**config.mk**
```make
export PLATFORM = ihp-sg13g2
export DESIGN_NAME = histeq_master_sequencer
export DESIGN_NICKNAME = d
export VERILOG_FILES = /design/src/rtl/histeq_pkg.sv /design/src/rtl/histeq_phase_timer.sv /design/src/rtl/histeq_master_sequencer.sv
export SDC_FILE = /design/constraint.sdc
export NUM_CORES = 1
export LEC_CHECK = 0
export CAP_MARGIN = 5
export CORE_UTILIZATION = 40
export CTS_BUF_LIST = sg13g2_buf_2
export DETAILED_ROUTE_END_ITERATION = 10
export DONT_BUFFER_PORTS = 1
export PLACE_DENSITY = 0.53
export SLEW_MARGIN = 20
export SYNTH_ARGS = -nofsm -noshare
export SYNTH_HDL_FRONTEND = slang
export SYNTH_HIERARCHICAL = 1
export SYNTH_SLANG_ARGS = --single-unit
```
**constraint.sdc**
```tcl
create_clock -name clock -period 2.5 [get_ports clock]
set_clock_uncertainty 0.15 [all_clocks]
set_input_delay 0.125 -clock clock [delete_from_list [all_inputs] [get_ports clock]]
set_output_delay 0.125 -clock clock [all_outputs]
set_load 0.05 [all_outputs]
```
**src/rtl/histeq_pkg.sv**
```systemverilog
// Shared types and constants for the histogram-equalizer master sequencer.
package histeq_pkg;

  typedef enum logic [2:0] {
    IDLE = 3'd0,
    HIST = 3'd1,
    CDF  = 3'd2,
    DIV  = 3'd3,
    FIN  = 3'd4,
    ERR  = 3'd5
  } state_t;

  localparam logic [1:0] ERR_NONE     = 2'b00;
  localparam logic [1:0] ERR_TIMEOUT  = 2'b01;
  localparam logic [1:0] ERR_PROTOCOL = 2'b10;

  localparam int unsigned DEF_INPUT_WORDS    = 4096;
  localparam int unsigned DEF_OUTPUT_WORDS   = 4096;
  localparam int unsigned DEF_TIMEOUT_W      = 20;
  localparam int unsigned DEF_TIMEOUT_CYCLES = 20'hFFFFF;
  localparam int unsigned ADDR_W             = 16;
  localparam int unsigned WCNT_W             = 16;

  // True for the three states in which the core is actively running a phase.
  function automatic logic is_phase(input state_t s);
    return (s == HIST) || (s == CDF) || (s == DIV);
  endfunction

endpackage

```
**src/rtl/histeq_phase_timer.sv**
```systemverilog
// Per-phase watchdog: counts active cycles since the last restart and flags
// expiry one cycle ahead so the sequencer leaves exactly TIMEOUT_CYCLES after entry.
module histeq_phase_timer #(
  parameter int unsigned TIMEOUT_W      = 20,
  parameter int unsigned TIMEOUT_CYCLES = 20'hFFFFF
) (
  input  logic clock,
  input  logic reset,
  input  logic restart,
  input  logic enable,
  output logic expired
);

  localparam logic [TIMEOUT_W-1:0] LAST_COUNT = TIMEOUT_W'(TIMEOUT_CYCLES - 1);
  localparam logic FIRE_AT_ENTRY = (TIMEOUT_CYCLES == 1);

  logic [TIMEOUT_W-1:0] count;
  logic [TIMEOUT_W-1:0] count_inc;

  assign count_inc = count + TIMEOUT_W'(1);

  // Counter and expiry flag; restart wins over counting.
  always_ff @(posedge clock or negedge reset) begin
    if (!reset) begin
      count   <= '0;
      expired <= 1'b0;
    end else if (restart) begin
      count   <= '0;
      expired <= FIRE_AT_ENTRY;
    end else if (enable) begin
      count   <= count_inc;
      expired <= (count_inc == LAST_COUNT);
    end
  end

endmodule

```
**src/rtl/histeq_master_sequencer.sv**
```systemverilog
// Master sequencer for the histogram equalizer core: runs HIST -> CDF -> DIV,
// tracks input-memory read completion and output writes, and reports errors.
module histeq_master_sequencer
  import histeq_pkg::*;
#(
  parameter int unsigned INPUT_WORDS    = DEF_INPUT_WORDS,
  parameter int unsigned OUTPUT_WORDS   = DEF_OUTPUT_WORDS,
  parameter int unsigned TIMEOUT_W      = DEF_TIMEOUT_W,
  parameter int unsigned TIMEOUT_CYCLES = DEF_TIMEOUT_CYCLES
) (
  input  logic              clock,
  input  logic              reset,
  input  logic              go,
  input  logic              clear,
  input  logic              histogram_computation_done,
  input  logic              cdf_done,
  input  logic [ADDR_W-1:0] histogram_input_mem_raddr0,
  input  logic              divider_output_mem_WE,
  output logic              start_histogram,
  output logic              start_cdf,
  output logic              start_divider,
  output logic              input_mem_read_finished,
  output logic              busy,
  output logic              done,
  output logic              error,
  output logic [1:0]        err_code
);

  localparam logic [ADDR_W-1:0] LAST_RADDR  = ADDR_W'(INPUT_WORDS - 1);
  localparam logic [WCNT_W-1:0] FINAL_WRITE = WCNT_W'(OUTPUT_WORDS);

  state_t              state, state_d;
  logic                read_fin, read_fin_d;
  logic [WCNT_W-1:0]   wr_cnt, wr_cnt_d, wr_cnt_inc;
  logic [1:0]          err_d;
  logic                restart_c;
  logic                timer_enable_c;
  logic                expired;

  assign wr_cnt_inc     = wr_cnt + WCNT_W'(1);
  assign timer_enable_c = is_phase(state);

  // Watchdog shared by all phases, restarted on every phase entry.
  histeq_phase_timer #(
    .TIMEOUT_W      (TIMEOUT_W),
    .TIMEOUT_CYCLES (TIMEOUT_CYCLES)
  ) u_phase_timer (
    .clock   (clock),
    .reset   (reset),
    .restart (restart_c),
    .enable  (timer_enable_c),
    .expired (expired)
  );

  // Next-state and flag logic; priority is clear, completion, protocol, watchdog.
  always_comb begin
    state_d    = state;
    read_fin_d = read_fin;
    wr_cnt_d   = wr_cnt;
    err_d      = err_code;
    restart_c  = 1'b0;
    if (clear) begin
      state_d    = IDLE;
      read_fin_d = 1'b0;
      wr_cnt_d   = '0;
      err_d      = ERR_NONE;
      restart_c  = 1'b1;
    end else begin
      unique case (state)
        IDLE: begin
          if (go) begin
            state_d    = HIST;
            read_fin_d = 1'b0;
            wr_cnt_d   = '0;
            restart_c  = 1'b1;
          end
        end
        HIST: begin
          if (histogram_computation_done && read_fin) begin
            state_d    = CDF;
            read_fin_d = 1'b0;
            restart_c  = 1'b1;
          end else if (histogram_computation_done) begin
            state_d    = ERR;
            read_fin_d = 1'b0;
            err_d      = ERR_PROTOCOL;
          end else if (expired) begin
            state_d    = ERR;
            read_fin_d = 1'b0;
            err_d      = ERR_TIMEOUT;
          end else if (histogram_input_mem_raddr0 == LAST_RADDR) begin
            read_fin_d = 1'b1;
          end
        end
        CDF: begin
          if (cdf_done) begin
            state_d   = DIV;
            restart_c = 1'b1;
          end else if (expired) begin
            state_d = ERR;
            err_d   = ERR_TIMEOUT;
          end
        end
        DIV: begin
          if (divider_output_mem_WE) begin
            wr_cnt_d = wr_cnt_inc;
          end
          if (divider_output_mem_WE && (wr_cnt_inc == FINAL_WRITE)) begin
            state_d = FIN;
          end else if (expired) begin
            state_d = ERR;
            err_d   = ERR_TIMEOUT;
          end
        end
        FIN: begin
          state_d = IDLE;
        end
        ERR: begin
          state_d = ERR;
        end
        default: begin
          state_d = IDLE;
        end
      endcase
    end
  end

  // State, flags and registered outputs decoded from the next state.
  always_ff @(posedge clock or negedge reset) begin
    if (!reset) begin
      state                   <= IDLE;
      read_fin                <= 1'b0;
      wr_cnt                  <= '0;
      err_code                <= ERR_NONE;
      start_histogram         <= 1'b0;
      start_cdf               <= 1'b0;
      start_divider           <= 1'b0;
      input_mem_read_finished <= 1'b0;
      busy                    <= 1'b0;
      done                    <= 1'b0;
      error                   <= 1'b0;
    end else begin
      state                   <= state_d;
      read_fin                <= read_fin_d;
      wr_cnt                  <= wr_cnt_d;
      err_code                <= err_d;
      start_histogram         <= (state_d == HIST);
      start_cdf               <= (state_d == CDF);
      start_divider           <= (state_d == DIV);
      input_mem_read_finished <= read_fin_d;
      busy                    <= is_phase(state_d);
      done                    <= (state_d == FIN);
      error                   <= (state_d == ERR);
    end
  end

endmodule

```
==> results of run 1 <==
-- where the power goes --
group          switching [uW]  total [uW]  internal (uW)
combinational            41.7        65.9           24.2
clock                     182         263           80.3
sequential               12.6        1070           1060
-- cells in the mapped netlist, types with 4 or more instances --
cell type | instances | area [um^2]
nor3_1 | 12 | 108.9
nand3_1 | 17 | 154.2
a21oi_1 | 23 | 208.7
xnor2_1 | 6 | 87.09
and2_1 | 12 | 108.9
o21ai_1 | 21 | 190.5
nand4_1 | 18 | 196.0
xor2_1 | 16 | 232.2
inv_1 | 18 | 97.98
nand3b_1 | 4 | 50.80
nor2b_1 | 6 | 54.43
or3_1 | 6 | 76.20
nor2_1 | 34 | 246.8
nor4_1 | 6 | 65.32
a21o_1 | 5 | 63.50
nand2_1 | 14 | 101.6
buf_1 | 6 | 43.55
dfrbpq_1 | 49 | 2400
-- stage by stage --
stage / hold WS, ns / cell area (um^2)
final: 0.01990 / 5111
after global routing: 0.01893 / 5111
after CTS: 0.006931 / 5030
after detailed placement: 0.03960 / 4779
after global placement: 0.03931 / 4779
after floorplan: 0.03372 / 4781
-- cell families after synthesis --
| group | after synthesis | share of synthesized area, % |
|---|---|---|
| compound gates | 53 | 10.66 |
| flops | 49 | 50.21 |
| xor+xnor | 22 | 6.679 |
| simple gates | 141 | 27.55 |
| buf+inv | 27 | 3.757 |
| mux | 3 | 1.139 |
-- flip-flops by register name, summed over array words and instances, names as in the netlist --
signal and count:
start_histogram 1, wr_cnt 16, start_cdf 1, err_code 2, read_fin 1, start_divider 1
state 3, done 1, busy 1, error 1, u_phase_timer/expired 1, u_phase_timer/count 20
-- layout make-up --
type	instances	share of cell area (%)
flip-flops and latches	49	46.96
multi-input cells	219	43.06
repair buffers	29	5.715
inverters	18	1.917
clock buffers	9	1.597
clock inverters	7	0.7455
-- final timing paths --
check	from	to	slack, ns	cells after the start
min	cdf_done	start_cdf$_DFF_PN0_	0.02	3
max	state[2]$_DFF_PN0_	u_phase_timer/count[11]$_DFFE_PN0P_	0.68	7
max in group asynchronous	reset	u_phase_timer/count[19]$_DFFE_PN0P_	1.16	5
max reg2reg	state[2]$_DFF_PN0_	u_phase_timer/count[11]$_DFFE_PN0P_	0.68	7
min reg2reg	wr_cnt[13]$_DFFE_PN0P_	wr_cnt[13]$_DFFE_PN0P_	0.18	1
min in group asynchronous	reset	wr_cnt[8]$_DFFE_PN0P_	0.46	3
-- repair_timing --
| item | in CTS | in global routing |
|---|---|---|
| setup buffers | 0 | 0 |
| hold buffers | 8 | 1 |
| endpoints found under the hold margin | 70 | 1 |
-- critical path: cells and delay by family, from the launching register on --
| kind | cells | cell delay, ns |
|---|---|---|
| flip-flops | 1 | 0.24 |
| buffers and inverters | 1 | 0.15 |
| AO/OA/AOI/OAI | 1 | 0.26 |
| XOR/XNOR | 1 | 0.13 |
| AND/OR/NAND/NOR | 4 | 0.77 |
-- routing by layer --
layer	track usage, %	wire length [um]
Metal4	0	65
Metal2	13.69	4525
Metal5	0	47
Metal3	8.448	3684
==> run_results.csv, run 1 <==
group,metric,value,unit
synthesis,synth-seq-area-share,50.21,%
critical_path,critPathMaxStageDelay,0.29,ns
finish,area_growth,6.907,%
critical_path,end_kind,"flip-flop",
synthesis,synth.net_count,318,
min_path,hold_path.class,"in -> reg",
finish,diodes,0,
drt,ant_nets,0,
sta,slew_violations,0,
finish,fillerInstances,704,
global_route,antenna_found_initial,0,
critical_path,required,2.50,ns
synthesis,synthDistinctLibCells,31,
clock_network,cts-root-buf,"buf_2",
drt,detail_route.wl_per_cell,25.14,um
die,rows,28,
place,port-buffer-count,0,
finish,num-nets-final,349,
drt,viasPerCell,6.462,
pwr,finalPower,1398,uW
finish,final_common_cell,"dfrbpq_1",
die,core-area,0.01153,mm^2
global_route,grt_max_degree,50,
sta,max_slew_margin,87.89,%
die,die_h,144.3,um
finish,drive_gt1_share,4.532,%
synthesis,synth_top_flop_cell,"dfrbpq_1",
clock_network,cts.repair.resized,0,
synthesis,avgSynthCellArea,16.21,um^2
clock_network,cts_tree,"built",
synthesis,syn_area,0.004781,mm^2
global_route,gr-usage-all-layers,5.375,%
sta,post-route-period-util,72.63,%
finish,layout_common_cells,"dfrbpq_1 (49), nor2_1 (34), inv_1 (25), a21oi_1 (23), o21ai_1 (21)",
die,ios,32,
global_route,grt_pass1_wl,13170,um
sta,layout_setup_ws,0.6841,ns
global_route,grt_pass1_vias,2135,
critical_path,path_max_fanout,8,
critical_path,crit_slowest_cell,"nor3_1",
synthesis,ys_seq_elements,49,
drt,drtIter0Drc,199,
sta,hold_viol,0,
drt,route.vias.total,2139,
sta,finalSetupViolCount,0,
sta,worst_pin_slew,0.3036,ns
sta,layout_min_cycle_time,1.816,ns
clock_network,clkSlewWorstSetupHoldPaths,0.08,ns
place,post-place-ws,0.6873,ns
drt,drc,0,
die,initial_utilization,41.46,%
pwr,power_density,273.4,mW/mm^2
place,dp_cells,297,
global_route,overflow,0,
critical_path,path_cells,"buf_1 -> a21oi_1 -> nand3_1 -> nor3_1 -> nand4_1 -> xor2_1 -> nor2_1",
synthesis,synthCells,295,
finish,final_core_util,44.32,%
clock_network,cts_max_level,3,
sta,fmax,550.7,MHz
finish,fin_cells,331,
drt,wl,8322,um
sta,drv_fanout,0,
drt,drt_pass1_iterations,4,
die,dieArea,0.02083,mm^2
die,die_w,144.3,um
run,maxCapViolCount,0,
clock_network,numClockSinks,49,
clock_network,clk_latency,0.27,ns
clock_network,clk_path_buf_depth,2,
sta,final.setup.tns,0,ns
pwr,leakage,0.4166,uW
critical_path,crit_type,"reg -> reg",
critical_path,arrival,1.82,ns
place,gp_congestion,0.4655,
finish,multi_input_comb_area,0.002201,mm^2
sta,grt_setup_unrepaired,"false",
critical_path,cp-start-kind,"flip-flop",
place,dp_hpwl,5477,um
synthesis,yosysWarnings,4,
run_status,status,"finished clean",
die,taps,0,
finish,regArea,0.002400,mm^2
clock_network,cts_buffers,9,
pwr,peakVddDrop,2546,uV
No activity file was read; power rests on OpenSTA's default activity.
==> run 2, diff against run 1 <==
Settings changed: ABC_AREA set to 1.
Clock period 2.5 ns to 1.7 ns, I/O delays scaled along.
==> run_results.csv, run 2 <==
group,metric,value,unit
synthesis,synthCells,334,
critical_path,crit_slowest_cell,"dfrbpq_2",
die,die_w,144.6,um
critical_path,required,1.71,ns
drt,drc,0,
global_route,overflow,0,
synthesis,synth_most_common_cell,"nand2_1",
global_route,antenna_found_initial,0,
drt,viasPerCell,5.509,
critical_path,crit_family,"simple AND/OR/NAND/NOR gates",
die,dieArea,0.02091,mm^2
clock_network,numClockSinks,49,
die,die_h,144.6,um
critical_path,r2r_setup_slack,-0.05,ns
die,rows,28,
critical_path,crit_path_start,"wr_cnt[7]$_DFFE_PN0P_",
sta,finalSetupViolCount,7,
sta,layout_min_cycle_time,1.749,ns
pwr,power.net_switching,370.9,uW
critical_path,path_cells,"nand2_2 -> nor2_2 -> nand3_1 -> buf_1 -> nor3_2 -> nand4_1 -> buf_2 -> a21oi_2 -> nand2_2 -> nand2_1 -> nand2_2 -> a21oi_2 -> nand2_2 -> nand2_2 -> nand2_2 -> nand2_2",
place,post-place-ws,-0.1157,ns
global_route,grt_max_degree,50,
drt,drt_pass1_iterations,4,
synthesis,synth-seq-area-share,49.96,%
finish,largest-register,"u_phase_timer/count",
drt,ant_nets,0,
synthesis,yosysWarnings,4,
critical_path,crit_type,"reg -> reg",
finish,num-nets-final,472,
pwr,switching_share,17.62,%
drt,drtIter0Drc,140,
synthesis,synth.top_cell.area_share,49.96,%
sta,post-route-period-util,102.9,%
sta,holdWs,-0.0009562,ns
global_route,grt_pass1_vias,2423,
pwr,peakVddDrop,3963,uV
place,dp_cells,365,
clock_network,clk_path_buf_depth,2,
finish,layout_common_cells,"buf_1 (90), inv_1 (50), nand2_1 (41), dfrbpq_1 (37), nor2_1 (29)",
drt,detail_route.wl_per_cell,21.23,um
finish,fillerInstances,673,
sta,layout_setup_ws,-0.04909,ns
die,taps,0,
place,dp_hpwl,6372,um
critical_path,critPathBufInv,2,
place,gp_congestion,0.5094,
place,place_area,0.005049,mm^2
min_path,whs_path_depth,4,
sta,slew_violations,0,
clock_network,cts_max_level,3,
pwr,clockPowerShare,17.6,%
finish,area_growth,23.57,%
finish,diodes,0,
clock_network,clkSlewWorstSetupHoldPaths,0.08,ns
run_status,failed_checks,"negative hold slack, negative setup slack",
min_path,hold_path.class,"in -> reg",
die,initial_utilization,41.66,%
min_path,hold_end,"wr_cnt[10]$_DFFE_PN0P_",
pwr,power_density,354.6,mW/mm^2
clock_network,cts-root-buf,"buf_2",
sta,drv_fanout,0,
synthesis,ys_seq_elements,49,
clock_network,clk_latency,0.27,ns
die,core-area,0.01153,mm^2
synthesis,synth_top_cell_by_area,"dfrbpq_1",
sta,hold_viol,1,
run_status,status,"finished with violations",
sta,worst_pin_slew,0.2712,ns
place,port-buffer-count,0,
finish,fin_cells,454,
pwr,finalPower,2105,uW
finish,final_common_cell,"buf_1",
critical_path,cp-start-kind,"flip-flop",
synthesis,synthTopCellsByCount,"nand2_1 (54), dfrbpq_1 (49), inv_1 (48)",
sta,fmax,571.7,MHz
clock_network,cts_tree,"built",
critical_path,arrival,1.76,ns
pwr,internal_power,1734,uW
run,maxCapViolCount,0,
synthesis,synth_top_flop_cell,"dfrbpq_1",
die,ios,32,
finish,design_area,0.005937,mm^2
critical_path,timing.rr.start,"wr_cnt[7]$_DFFE_PN0P_",
synthesis,synthDistinctLibCells,23,
drt,wl,9637,um
sta,final.setup.tns,-0.2145,ns
critical_path,rr_endpoint,"err_code[0]$_DFFE_PN0P_",
pwr,p_comb_share,6.8,%
critical_path,critPathMaxStageDelay,0.20,ns
finish,drive_gt1_share,19.38,%
synthesis,synth.area.top_cells,"dfrbpq_1 (50%), nand2_1 (8.2%), nor2_1 (5.6%)",
synthesis,synth.net_count,357,
sta,grt_setup_unrepaired,"true",
sta,max_slew_margin,89.18,%
finish,largest_register_ff_count,20,
clock_network,cts_buffers,9,
critical_path,end_kind,"flip-flop",
pwr,leakage,0.3728,uW
finish,largestRegisters,"u_phase_timer/count x20, wr_cnt x16, state x3",
global_route,gr-usage-all-layers,6.073,%
min_path,worstHoldStart,"divider_output_mem_WE",
synthesis,syn_area,0.004805,mm^2
critical_path,crit_top_cell,"nand2_2",
global_route,grt_pass1_wl,14690,um
synthesis,avgSynthCellArea,14.38,um^2
critical_path,rr_worst_depth,16,
pwr,sequentialPowerShare,75.6,%
drt,route.vias.total,2501,
critical_path,path_max_fanout,4,
-- run 2: cell types whose count changed after synthesis, sizes merged, moves of 6 or more --
cell	change
xor2	-16
a21oi	-6
or3	-7
nand4	-9
inv	+32
nor2	+6
and2	-12
nor2b	+6
nor3	+12
buf	-6
nand2	+54
-- run 2: area by class of cell --
cell class                      instances  area, um^2  area share (%)
Clock buffer                            9       81.65           1.375
Clock inverter                          7       38.10          0.6418
Inverter                               50       284.9           4.798
Multi-Input combinational cell        232        2223           37.44
Sequential cell                        49        2422           40.80
Timing Repair Buffer                  107       887.2           14.94
-- run 2: worst reg2reg max path, delay by kind of cell (launching register included) --
family,cells,stage delay (ns)
AOI/OAI and AO/OA,2,0.15
buffers and inverters,2,0.23
DFF,1,0.20
and+or+nand+nor,12,0.93
-- run 2: cells by family after synthesis --
logic type,share of synthesized area [%]
AOI/OAI and AO/OA,9.101
xor gates and xnor gates,1.511
buffers and inverters,6.231
DFF,49.96
and+or+nand+nor,33.19
-- run 2: worst max-delay path by stage --
stage                                              endpoint  slack, ns  cells after the start
after floorplan           u_phase_timer/expired$_DFFE_PN0P_      0.006                     19
after global placement    u_phase_timer/expired$_DFFE_PN0P_      -0.14                     17
after detailed placement  u_phase_timer/expired$_DFFE_PN0P_      -0.12                     19
after CTS                             wr_cnt[9]$_DFFE_PN0P_     -0.006                     20
after global routing                err_code[0]$_DFFE_PN0P_      -0.21                     16
final                               err_code[0]$_DFFE_PN0P_      -0.05                     16
-- run 2: per-stage QoR --
stage	util (%)	hold WS (ns)
detailed placement	43.79	0.0004531
global placement	43.79	0.0004000
finish	51.48	-0.0009562
CTS	48.33	-0.02653
floorplan	-	-0.007216
global route	51.48	0.01017
-- run 2: routing by layer --
metal | up-vias | routed length, um | global-route usage, %
Metal1 | 1363 | - | -
Metal2 | 1105 | 5446 | 15.36
Metal3 | 33 | 4045 | 9.575
Metal4 | 0 | 145 | 0.06546
Metal5 | - | 0 | 0
-- run 2: power by group through the flow --
stage	Clock (uW)	Combinational [uW]	Sequential, uW
after floorplan	0	62.3	1620
after global placement	0	95.8	1620
after detailed placement	0	96.6	1620
after CTS	386	129	1590
after global routing	429	161	1590
final	371	143	1590
-- run 2: timing repair --
| item | 4_1_cts | 5_1_grt |
|---|---|---|
| setup buffers | 27 | 26 |
| resized for setup | 15 | 30 |
| hold buffers | 10 | 1 |
| pin swaps | 8 | 17 |
| cloned | 0 | 0 |
| hold endpoints to repair | 69 | 1 |
| setup endpoints to repair | 3 | 17 |
==> run 3, diff against run 2 <==
Settings changed: CTS_BUF_LIST sg13g2_buf_2 to sg13g2_buf_4.
Clock period 1.7 ns to 1.8 ns, I/O delays scaled along.
==> run_results.csv, run 3 (synthesis results as in run 2) <==
group,metric,value,unit
run_status,status,"finished clean",
sta,worst_pin_slew,0.2748,ns
die,die_h,144.6,um
die,initial_utilization,41.66,%
finish,largest_register_ff_count,20,
global_route,grt_pass1_wl,13720,um
pwr,switching_share,17.39,%
critical_path,path_max_fanout,4,
pwr,power.net_switching,363.6,uW
global_route,gr-usage-all-layers,5.733,%
critical_path,end_kind,"flip-flop",
clock_network,numClockSinks,49,
run,maxCapViolCount,0,
die,rows,28,
place,dp_hpwl,6180,um
clock_network,clkSlewWorstSetupHoldPaths,0.05,ns
sta,layout_min_cycle_time,1.731,ns
sta,grt_setup_unrepaired,"true",
pwr,p_comb_share,5.9,%
die,core-area,0.01153,mm^2
die,ios,32,
drt,ant_nets,0,
pwr,finalPower,2092,uW
pwr,peakVddDrop,7026,uV
clock_network,clk_path_buf_depth,2,
finish,diodes,0,
finish,layout_common_cells,"inv_1 (53), buf_1 (53), nand2_1 (49), dfrbpq_1 (39), nor2_1 (34)",
critical_path,timing.rr.start,"wr_cnt[7]$_DFFE_PN0P_",
clock_network,cts_buffers,9,
min_path,worstHoldStart,"divider_output_mem_WE",
sta,finalSetupViolCount,0,
global_route,antenna_found_initial,0,
clock_network,cts_tree,"built",
place,place_area,0.004964,mm^2
pwr,leakage,0.3889,uW
finish,num-nets-final,431,
place,post-place-ws,0.02693,ns
min_path,hold_path.class,"in -> reg",
sta,max_slew_margin,89.04,%
pwr,sequentialPowerShare,72.4,%
sta,post-route-period-util,96.19,%
critical_path,arrival,1.71,ns
sta,slew_violations,0,
finish,drive_gt1_share,15.74,%
finish,largest-register,"u_phase_timer/count",
die,taps,0,
critical_path,rr_worst_depth,14,
min_path,whs_path_depth,3,
pwr,power_density,372.9,mW/mm^2
global_route,grt_pass1_vias,2305,
finish,design_area,0.005608,mm^2
die,dieArea,0.02091,mm^2
place,gp_congestion,0.5103,
finish,final_core_util,48.63,%
finish,largestRegisters,"u_phase_timer/count x20, wr_cnt x16, state x3",
critical_path,crit_path_start,"wr_cnt[7]$_DFFE_PN0P_",
global_route,grt_max_degree,50,
clock_network,cts-root-buf,"buf_4",
finish,area_growth,16.73,%
drt,drt_pass1_iterations,4,
critical_path,cp-start-kind,"flip-flop",
place,port-buffer-count,0,
global_route,overflow,0,
drt,wl,9212,um
clock_network,cts_max_level,3,
critical_path,crit_type,"reg -> reg",
sta,hold_viol,0,
drt,viasPerCell,5.884,
die,die_w,144.6,um
drt,detail_route.wl_per_cell,22.31,um
sta,drv_fanout,0,
critical_path,required,1.77,ns
sta,final.setup.tns,0,ns
drt,drtIter0Drc,155,
drt,route.vias.total,2430,
pwr,internal_power,1728,uW
drt,drc,0,
clock_network,clk_latency,0.24,ns
pwr,clockPowerShare,21.7,%
sta,layout_setup_ws,0.06851,ns
sta,fmax,577.5,MHz
## run 3: cell types whose count changed in the layout (fill, tap and decap cells not counted), moves of 5 or more
cell and delta:
nor2_1 +5, nand2_2 -8, buf_1 -37, buf_2 -12
nand2_1 +8, nor2_2 -5, buf_4 +9
## run 3: final cells by class
class / count / area [um^2]
clock buffer: 9 / 130.6
clock inverter: 7 / 38.10
fill: 699 / 5924
timing repair buffer: 66 / 575.2
inverter: 50 / 279.4
multi-input combinational: 232 / 2166
sequential: 49 / 2419
## run 3: power by group through the flow
stage | Combinational (uW) | Clock [uW] | Sequential [uW]
floorplan | 58.3 | 0 | 1530
detailed placement | 87.0 | 0 | 1530
finish | 123 | 455 | 1510
CTS | 113 | 470 | 1510
global placement | 87.9 | 0 | 1530
global route | 139 | 512 | 1510
## run 3: layer usage
metal	GRT usage [%]	part of all wire (%)	vias to the layer above	routed length (um)
Metal5	0	0	-	0
Metal1	-	-	1285	-
Metal2	14.60	51	1073	4729
Metal4	0	4.3	0	399
Metal3	9.015	44	72	4083
## run 3: worst paths after layout
path | end | slack [ns]
min in group asynchronous | u_phase_timer/count[18]$_DFFE_PN0P_ | 0.37
setup / recovery | err_code[1]$_DFFE_PN0P_ | 0.07
setup reg to reg | err_code[1]$_DFFE_PN0P_ | 0.07
hold reg to reg | wr_cnt[8]$_DFFE_PN0P_ | 0.15
max in group asynchronous | start_cdf$_DFF_PN0_ | 0.72
hold / removal | wr_cnt[0]$_DFFE_PN0P_ | 0.02
## run 3: critical path, stage by stage (launching register included)
cell and delay (ns):
dfrbpq_2 0.20, nand2_2 0.06, nor2_2 0.06, nand3_1 0.11, nor3_2 0.13, nand4_1 0.22
xnor2_1 0.15, nand2_2 0.09, nand2_2 0.04, nand2_2 0.06, a21oi_2 0.10, nand2_2 0.11
nand2_2 0.05, nand2_1 0.05, nand2_1 0.04
## run 3: repair_timing
item,4_1_cts,5_1_grt
setup endpoints to repair,0,12
setup buffers,0,23
gates resized for setup,0,26
hold buffers,10,0
hold endpoints to repair,67,0
## run 3: stage by stage
stage,hold WS (ns),cells
2_1_floorplan,-0.002216,334
3_3_place_gp,0.005969,356
3_5_place_dp,0.002861,356
4_1_cts,0.001932,382
5_1_grt,0.03099,413
6_report,0.02119,413
